## src/rtl/stream_checker_pkg.sv

```systemverilog
// ---------------------------------------------------------------------------
// stream_checker_pkg
// Shared constants for the stream checker:
//   - FSM state encoding (IDLE / CMP / DONE)
//   - backpressure LFSR width, seed, feedback taps and ready-bit mask
// ---------------------------------------------------------------------------
package stream_checker_pkg;

  typedef logic [1:0] state_t;

  localparam state_t ST_IDLE = 2'd0;
  localparam state_t ST_CMP  = 2'd1;
  localparam state_t ST_DONE = 2'd2;

  // x^16 + x^14 + x^13 + x^11 + 1, right-shifting Fibonacci form:
  // feedback = b0 ^ b2 ^ b3 ^ b5, shifted in at the MSB.
  localparam int          LFSR_W    = 16;
  localparam logic [15:0] LFSR_SEED = 16'hACE1;
  localparam logic [15:0] LFSR_TAPS = 16'h002D;

  // Ready in IDLE is lfsr[0] | lfsr[3] (roughly 75% duty).
  localparam logic [15:0] LFSR_READY_MASK = 16'h0009;

endpackage

```

## src/rtl/chk_lfsr.sv

```systemverilog
// ---------------------------------------------------------------------------
// chk_lfsr
// Fibonacci LFSR with enable and reset seed. Shifts right; the XOR of the
// tapped bits enters at the MSB.
// Ports:
//   clk     in   clock
//   rst     in   asynchronous active-high reset (loads SEED)
//   i_en    in   advance one step this cycle
//   o_lfsr  out  current LFSR state
// ---------------------------------------------------------------------------
module chk_lfsr
  import stream_checker_pkg::*;
#(
  parameter int          W    = LFSR_W,
  parameter logic [W-1:0] SEED = LFSR_SEED,
  parameter logic [W-1:0] TAPS = LFSR_TAPS
) (
  input  logic         clk,
  input  logic         rst,
  input  logic         i_en,
  output logic [W-1:0] o_lfsr
);

  logic [W-1:0] r_lfsr;

  always_ff @(posedge clk or posedge rst) begin
    if (rst) begin
      r_lfsr <= SEED;
    end else if (i_en) begin
      r_lfsr <= {^(r_lfsr & TAPS), r_lfsr[W-1:1]};
    end
  end

  assign o_lfsr = r_lfsr;

endmodule

```

## config.mk

```make
export PLATFORM = ihp-sg13g2
export DESIGN_NAME = chk_lfsr
export DESIGN_NICKNAME = d
export VERILOG_FILES = /design/src/rtl/stream_checker_pkg.sv /design/src/rtl/chk_lfsr.sv
export SDC_FILE = /design/constraint.sdc
export NUM_CORES = 1
export LEC_CHECK = 0
export ABC_CLOCK_PERIOD_IN_PS = 800
export BUFFER_PORTS_ARGS = -buffer_cell sg13g2_buf_2
export CORE_AREA = 22 22 85 88
export DETAILED_ROUTE_END_ITERATION = 7
export DIE_AREA = 0 0 107 110
export GPL_TIMING_DRIVEN = 0
export PLACE_DENSITY = 0.53
export SLEW_MARGIN = 10
export SYNTH_ARGS = -nofsm -noshare
export SYNTH_HDL_FRONTEND = slang
export SYNTH_SLANG_ARGS = --single-unit
```

## constraint.sdc

```tcl
create_clock -name clk -period 0.8 [get_ports clk]
set_input_delay 0.04 -clock clk [delete_from_list [all_inputs] [get_ports clk]]
set_output_delay 0.04 -clock clk [all_outputs]
set_load 0.02 [all_outputs]
```

==> results of run 1 <==
==> per-stage QoR <==
stage | setup WS, ps | power [mW]
4_1_cts | 130 | 2.28
5_1_grt | 96.0 | 2.37
6_report | 141 | 2.25
2_1_floorplan | 115 | 1.77
3_5_place_dp | 128 | 2.00
3_3_place_gp | 114 | 1.98
==> per-layer routing <==
metal	vias up	wire length, um
Metal4	0	5
Metal1	242	-
Metal2	194	943
Metal5	-	0
Metal3	2	1080
==> kinds of logic after synthesis <==
group | count (synthesis) | share of synthesized area (%)
mux | 7 | 10.7
buf+inv | 12 | 9.10
flops | 16 | 64.5
simple gates | 9 | 5.37
xor+xnor | 3 | 3.58
compound gates | 9 | 6.72
==> cell type report <==
cell class	instances	area share [%]
buffer	3	4.27
clock buffer	5	3.14
inverter	9	3.39
multi-input combinational	28	22.2
sequential	16	54.3
timing repair buffer	21	12.7
==> worst max-delay path by stage <==
stage	slack, ps	endpoint	startpoint	cells after the start
6_report	140	o_lfsr[15]	o_lfsr[2]	3
5_1_grt	100	o_lfsr[15]	o_lfsr[2]	3
4_1_cts	130	o_lfsr[15]	o_lfsr[2]	3
3_5_place_dp	130	o_lfsr[8]	i_en	4
3_3_place_gp	110	o_lfsr[1]	rst	2
2_1_floorplan	120	o_lfsr[15]	o_lfsr[2]	3
==> power breakdown <==
group	switching, mW	internal, mW	total (mW)
registers	0.0960	1.34	1.44
clock network	0.169	0.123	0.292
logic	0.273	0.249	0.522
total	0.537	1.72	2.25
==> worst max-delay path: stages, from the launching register on <==
cell	delay, ps
dfrbpq_1	220
xnor2_1	110
xnor2_1	110
mux2_1	100
==> layout by cell type (no fill, tap or decap) <==
| cell type | netlist | final |
|---|---|---|
| buf_2 | 0 | 22 |
| dfrbpq_1 | 16 | 16 |
| inv_1 | 9 | 9 |
| nor2_1 | 6 | 6 |
| a21oi_1 | 6 | 6 |
| mux2_1 | 5 | 5 |
| buf_1 | 0 | 4 |
| nand2_1 | 3 | 3 |
| o21ai_1 | 3 | 3 |
| xnor2_1 | 3 | 3 |
| buf_8 | 2 | 2 |
| mux2_2 | 2 | 2 |
| buf_4 | 1 | 1 |
==> impl_results.md, run 1 <==
* Status: complete, no violations
* Relative slew margins at 90.8%
* Final period utilization at 82.4%
* Actual slew at the worst max-slew pin at 232 ps
* Critical Path AT at 720 ps
* Clock sink count at 16
* Synth unique cells at 11
* Post-CTS Setup Bufs at 0
* Kind of critical path: flop to flop
* Initial Util at 30.1%
* # Taps at 0
* Max-Cap Viols at 0
* Antenna violations before repair at 0
* Metal4 usage at 0%
* Setup crit end kind: flop
* Vias per std cell at 5.34
* Worst Hold End: o_lfsr[14]
* Drt total wl at 2.02 mm
* Max reg flops at 16
* Cells after Synth at 56
* GRT Metal3 Usage at 4.87%
* Warnings, synthesis at 1
* Commonest cells post-synth: dfrbpq_1 (16), inv_1 (9), a21oi_1 (6), nor2_1 (6), mux2_1 (5)
* DP HPWL at 1.56 mm
* Minimum clock period at 659 ps
* FF+latch area at 784 um^2
* Layout area overhead at 18.8%
* Crit path required time at 860 ps
* Hold Path Class: input port to flop
* Final ANT Viol Nets at 0
* Mapped Nets at 59
* Max-fanout violation count at 0
* Die Wd at 107 um
* Hold Startpoint: i_en
* Final instance area at 0.00144 mm^2
* Post-synth top area cell: dfrbpq_1
* CP startpoint kind: flop
* # hold bufs at CTS at 0
* Worst VDD drop at 4910 uV
* Share of the synthesized area in the top cell type at 64.5%
* Max Clk Rate at 1520 MHz
* Top FF cell, synth: dfrbpq_1
* Via count at 438
* # rows at 17
* Synthesized area per cell at 21.7 um^2
* Number of global-route vias before repair at 502
* Worst Clk Skew at 3.08 ps
* Multi-input combinational cell area at 321 um^2
* Top fanout value on the critical path at 4
* Layout fillers at 263
* Worst flop-to-flop path startpoint: o_lfsr[2]
* Grt total ovfl at 0
* Register bit total from synthesis at 16
* Share of post-route cells with drive strength above 1 at 32.9%
* Synth area leaders: dfrbpq_1 (64%), mux2_1 (7.5%), a21oi_1 (4.5%), inv_1 (4.0%), buf_8 (3.9%)
* I/O Pins at 19
* GRT busiest layer: Metal2
* DP Area at 0.00140 mm^2
* GR Util Metal2 at 5.96%
* Drc violations at 0
* Clk buf depth at 2
* RD Place Congestion at 0.504
* Diode count at 0
* Reg clk slew, reported paths at 50 ps
* WHS at 73.4 ps
* Unrepaired setup endpoints after global routing: no
* IO buf count at 17
* Final core occ at 35.7%
* Worst R2R Setup Slack at 140 ps
* Largest net degree at the start of global routing at 9
* Non-Filler Instances at 82
* Die Y at 110 um
* Routed len/inst at 24.7 um
* Fin. Hold Viols at 0
* Sequential-to-total area share from yosys stat at 64.5%
* Worst r2r path cells at 3
* Setup-failing EPs final at 0
* Starting DRT DRC Count at 9
* Total CTS buffers at 5
* Core Area at 0.00404 mm^2
* CTS HTree Levels at 2
* Hold path depth at 2
* Post-synthesis instance area at 0.00122 mm^2
* P_leak at 170 nW
* Global-route wire length before repair at 3.16 mm
* Cell Count Post-Placement at 77
* RR Endpoint: o_lfsr[15]
* CTS tree: built
* Power per cell area at 1560 mW/mm^2
* Die area at 0.0118 mm^2
* Top-count cell post-synth: dfrbpq_1
* Setup TNS at 0 ps
* Max-slew violations at 0
* Root Driver: buf_2
* Pre-antenna DRT Iters at 4
* Gr usage total at 2.69%
* Cts repair resizes at 0
* Clock latency on the worst-skew pair at 180 ps
* Fin nets at 87
No activity file was read; power rests on OpenSTA's default activity.
==> run 2: changes to the inputs <==
--- a/config.mk
+++ b/config.mk
@@ -5,6 +5,7 @@
 export SDC_FILE = /design/constraint.sdc
 export NUM_CORES = 1
 export LEC_CHECK = 0
+export ABC_AREA = 1
 export ABC_CLOCK_PERIOD_IN_PS = 800
 export BUFFER_PORTS_ARGS = -buffer_cell sg13g2_buf_2
 export CORE_AREA = 22 22 85 88
==> run 2 against run 1 <==
Net effect: synthesized area is 4.3% higher; critical endpoint is now o_lfsr[9]; critical path depth is 2 higher; die area stayed put; maximum frequency is 9.4% lower; clock-buffer cell count stayed put; largest cell class unchanged; register-to-register slack hardly changed; sequential power is 7% lower.
==> impl_results.md, run 2 <==
* Minimum clock period at 728 ps
* Grt total ovfl at 0
* Top fanout value on the critical path at 8
* Core Area at 0.00404 mm^2
* Setup crit end kind: flop
* Mapped Nets at 69
* Final ANT Viol Nets at 0
* Max-slew violations at 0
* P_leak at 166 nW
* CP cell instances: dlygate4sd3_1 > buf_8 > buf_1 > nor2_1 > a21oi_1
* Drc violations at 0
* I/O Pins at 19
* Fin nets at 99
* Max reg flops at 16
* Slowest cell on the critical path: dlygate4sd3_1
* Die area at 0.0118 mm^2
* Initial Util at 31.4%
* Clock latency on the worst-skew pair at 180 ps
* Share of the synthesized area in the top cell type at 61.8%
* CP peak stage delay at 370 ps
* Setup TNS at 0 ps
* Synth area leaders: dfrbpq_1 (62%), a21oi_1 (6.4%), nor2_1 (5.2%), inv_1 (4.3%), nand2_1 (4.0%)
* Power per cell area at 1330 mW/mm^2
* Setup-failing EPs final at 0
* Vias per std cell at 5.35
* IO buf count at 17
* Clk buf depth at 2
* Unrepaired setup endpoints after global routing: no
* Switch share at 23.2%
* Largest net degree at the start of global routing at 9
* FF+latch area at 784 um^2
* Total CTS buffers at 5
* DP HPWL at 1.73 mm
* Starting DRT DRC Count at 13
* Most frequent cells in the layout: buf_2 (22), dfrbpq_1 (16), inv_1 (10), nor2_1 (9), a21oi_1 (9)
* Actual slew at the worst max-slew pin at 230 ps
* Kind of critical path: input port to flop
* Warnings, synthesis at 1
* Layout area overhead at 19.9%
* CTS tree: built
* Commonest cells post-synth: dfrbpq_1 (16), inv_1 (10), a21oi_1 (9), nor2_1 (9), nand2_1 (7)
* Commonest non-fill, non-tap cell in the layout: buf_2
* Status: complete, no violations
* Crit path required time at 860 ps
* Clk network pwr share at 14.4%
* Cells after Synth at 66
* Diode count at 0
* Sw power at 468 uW
* Critical Path AT at 780 ps
* CP startpoint kind: input port
* Power Internal at 1.55 mW
* Layout fillers at 264
* Multi-input combinational cell area at 347 um^2
* Pre-antenna DRT Iters at 4
* Synthesized area per cell at 19.2 um^2
* Register bit total from synthesis at 16
* # rows at 17
* Number of global-route vias before repair at 534
* Share of post-route cells with drive strength above 1 at 26.6%
* Worst VDD drop at 5650 uV
* Via count at 503
* Global-route wire length before repair at 3.70 mm
* Sequential-to-total area share from yosys stat at 61.8%
* Drt total wl at 2.29 mm
* Final period utilization at 91.0%
* Clock sink count at 16
* Max-Cap Viols at 0
* WHS at 16.3 ps
* Die Y at 110 um
* Routed len/inst at 24.4 um
* Register share of total power at 66.2%
* Setup ws final at 72.1 ps
* Max-fanout violation count at 0
* Top FF cell, synth: dfrbpq_1
* RD Place Congestion at 0.480
* Hold Path Class: input port to flop
* # Taps at 0
* Post-synth top area cell: dfrbpq_1
* Pwr Total at 2.02 mW
* Gr usage total at 3.12%
* Fin. Hold Viols at 0
* Synth unique cells at 14
* Relative slew margins at 90.8%
* Worst Clk Skew at 4.17 ps
* Die Wd at 107 um
* Dpl ws at 150 ps
* Combinational power share at 19.5%
* Final core occ at 37.6%
* Worst R2R Setup Slack at 130 ps
* Reg clk slew, reported paths at 50 ps
* Root Driver: buf_2
* Max Clk Rate at 1370 MHz
* Antenna violations before repair at 0
* Post-synthesis instance area at 0.00127 mm^2
* CTS HTree Levels at 2
* Top-count cell post-synth: dfrbpq_1
-- run 2: worst paths after layout --
kind / from / endpoint / cells after the start
min: i_en / o_lfsr[4] / 2
max reg2reg: o_lfsr[2] / o_lfsr[15] / 4
min in group asynchronous: rst / o_lfsr[8] / 3
max: i_en / o_lfsr[9] / 5
min reg2reg: o_lfsr[10] / o_lfsr[9] / 1
max in group asynchronous: rst / o_lfsr[7] / 3
-- run 2: cell families (layout without fill, tap and decap cells) --
| group | after synthesis | in the layout | share of synthesized area [%] |
|---|---|---|---|
| AO/OA/AOI/OAI | 13 | 13 | 9.30 |
| XOR/XNOR | 4 | 4 | 4.58 |
| buffers and inverters | 13 | 41 | 10.9 |
| flip-flops | 16 | 16 | 61.8 |
| multiplexers | 2 | 2 | 2.86 |
| AND/OR/NAND/NOR | 18 | 18 | 10.6 |
-- run 2: power groups by stage --
stage	sequential, mW	clock (mW)	combinational [mW]
2_1_floorplan	1.37	0	0.199
3_3_place_gp	1.35	0	0.390
3_5_place_dp	1.35	0	0.401
4_1_cts	1.34	0.299	0.407
6_report	1.34	0.290	0.393
5_1_grt	1.35	0.337	0.439
-- run 2: what timing repair did --
| item | 4_1_cts | 5_1_grt |
|---|---|---|
| resized for setup | 0 | 0 |
| hold buffers | 1 | 0 |
| endpoints found under the hold margin | 1 | 0 |
| setup buffers | 0 | 0 |
-- run 2: layer usage --
layer   global-route usage [%]  routed length [um]  vias to the layer above
Metal1                       -                   -                      275
Metal2                    8.42                1190                      224
Metal3                    4.49                1050                        4
Metal4                       0                  47                        0
Metal5                       0                   0                        -
-- run 2: cell type report --
| class | instances | share of cell area, % |
|---|---|---|
| Sequential cell | 16 | 51.6 |
| Clock buffer | 5 | 2.98 |
| Multi-Input combinational cell | 37 | 22.8 |
| Timing Repair Buffer | 23 | 13.6 |
| Inverter | 10 | 3.58 |
| Buffer | 3 | 5.49 |
-- run 2: metrics by stage --
step,instance area (um^2),cells
floorplan,1270,66
global placement,1420,83
detailed placement,1460,88
CTS,1520,94
global route,1520,94
finish,1520,94
-- run 2: worst max-delay path: cells and delay by family --
| family | cells | cell delay (ps) |
|---|---|---|
| buffers and inverters | 3 | 600 |
| and+or+nand+nor | 1 | 70 |
| AOI/OAI and AO/OA | 1 | 60 |
==> run 3: changes to the inputs <==
--- a/config.mk
+++ b/config.mk
@@ -12,7 +12,6 @@
 export DETAILED_ROUTE_END_ITERATION = 7
 export DIE_AREA = 0 0 107 110
 export GPL_TIMING_DRIVEN = 0
-export PLACE_DENSITY = 0.53
 export SLEW_MARGIN = 10
 export SYNTH_ARGS = -nofsm -noshare
 export SYNTH_HDL_FRONTEND = slang
==> run 3 against run 2 <==
Net effect: non-clock buffer count is 1 higher; largest cell class unchanged; clock power is 4% higher; cell count is 1.1% higher; wire length is 4.8% higher; combinational power is 2% higher; die area stayed put; first-iteration DRC count is 77% higher.
==> impl_results.md, run 3 (synthesis results as in run 2) <==
* Max Clk Rate at 1360 MHz
* Setup crit end kind: flop
* Slowest cell on the critical path: dlygate4sd3_1
* Cts repair resizes at 0
* Layout area overhead at 21.2%
* Actual slew at the worst max-slew pin at 217 ps
* Reg clk slew, reported paths at 50 ps
* Routed len/inst at 25.3 um
* Non-Filler Instances at 95
* Setup-failing EPs final at 0
* Post-CTS Setup Bufs at 0
* Gr usage total at 3.17%
* Power per cell area at 1330 mW/mm^2
* Root Driver: buf_2
* Dpl ws at -22.3 ps
* I/O Pins at 19
* WL Metal2 at 1.22 mm
* Vias per std cell at 5.44
* Minimum clock period at 737 ps
* Clk buf depth at 2
* Fin nets at 100
* Relative slew margins at 91.4%
* Metal4 WL at 34 um
* CTS tree: built
* DP HPWL at 1.87 mm
* Total CTS buffers at 5
* Worst VDD drop at 2730 uV
* # hold bufs at CTS at 1
* Final ANT Viol Nets at 0
* Crit path required time at 850 ps
* Kind of critical path: input port to flop
* Max layer used: Metal4
* Setup TNS at 0 ps
* Setup ws final at 63.4 ps
* Status: complete, no violations
* Commonest non-fill, non-tap cell in the layout: buf_2
* Critical Path AT at 790 ps
* Most frequent cells in the layout: buf_2 (22), dfrbpq_1 (16), inv_1 (10), nor2_1 (9), a21oi_1 (9)
* Max-slew violations at 0
* Clock latency on the worst-skew pair at 190 ps
* Clock sink count at 16
* Diode count at 0
* Die Y at 110 um
* RD Place Congestion at 0.482
* IO buf count at 17
* Top delay family on crit path: buffers and inverters
* Fin. Hold Viols at 0
* Hold Path Class: input port to flop
* Die area at 0.0118 mm^2
* CP startpoint kind: input port
* Die Wd at 107 um
* Layout fillers at 272
* Global-route wire length before repair at 3.80 mm
* Buf/Inv on CP at 3
* Pre-antenna DRT Iters at 4
* CP peak stage delay at 370 ps
* Max-Cap Viols at 0
* Worst Clk Skew at 9.86 ps
* Initial Util at 31.4%
* Core Area at 0.00404 mm^2
* Share of post-route cells with drive strength above 1 at 26.3%
* Max reg flops at 16
* Via count at 517
* P_leak at 163 nW
* Largest net degree at the start of global routing at 9
* # Taps at 0
* CP cell instances: dlygate4sd3_1 > buf_8 > buf_1 > nor2_1 > a21oi_1
* Starting DRT DRC Count at 23
* CTS HTree Levels at 2
* Number of global-route vias before repair at 571
* Metal3 WL at 1.15 mm
* Top fanout value on the critical path at 8
* Drt total wl at 2.40 mm
* Max-fanout violation count at 0
* Cell Count Post-Placement at 88
* Drc violations at 0
* # rows at 17
* Unrepaired setup endpoints after global routing: no
* Grt total ovfl at 0
* Antenna violations before repair at 0
* Final period utilization at 92.1%
## run 3: worst reg2reg max path, stage by stage, from the launching register on
cell,delay (ps)
dfrbpq_1,240
xnor2_1,120
nand2_1,70
nand3_1,50
nand2_1,50
## run 3: area by class of cell
type / count / area (um^2) / share of cell area, %
flip-flops and latches: 16 / 784 / 51.0
clock buffers: 5 / 45.4 / 2.95
repair buffers: 24 / 223 / 14.5
plain buffers: 3 / 83.5 / 5.43
multi-input cells: 37 / 347 / 22.6
inverters: 10 / 54.4 / 3.54
## run 3: where the power goes
group / switching [mW] / total (mW) / internal (mW)
logic: 0.222 / 0.399 / 0.178
registers: 0.0846 / 1.34 / 1.25
clock network: 0.177 / 0.301 / 0.124
total: 0.483 / 2.04 / 1.55
## run 3: through the flow
stage	area (um^2)	util, %	power (mW)	hold slack, ps
after floorplan	1270	-	1.57	190
after global placement	1420	35.2	1.74	202
after detailed placement	1460	36.1	1.76	186
after CTS	1520	37.6	2.06	8.07
after global routing	1540	38.0	2.14	35.6
final	1540	38.0	2.04	43.5
## run 3: path summary, 6_finish.rpt
path,startpoint,end,slack (ps),depth (start not counted)
max,i_en,o_lfsr[9],60,5
max in group asynchronous,rst,o_lfsr[13],180,4
max reg2reg,o_lfsr[2],o_lfsr[15],160,4
min,i_en,o_lfsr[1],40,3
min reg2reg,o_lfsr[1],o_lfsr[0],300,1
min in group asynchronous,rst,o_lfsr[3],90,2
## run 3: per-layer routing
layer	GRT usage [%]	vias to the layer above
Metal1	-	277
Metal2	7.92	234
Metal3	5.06	6
Metal4	0	0
Metal5	0	-
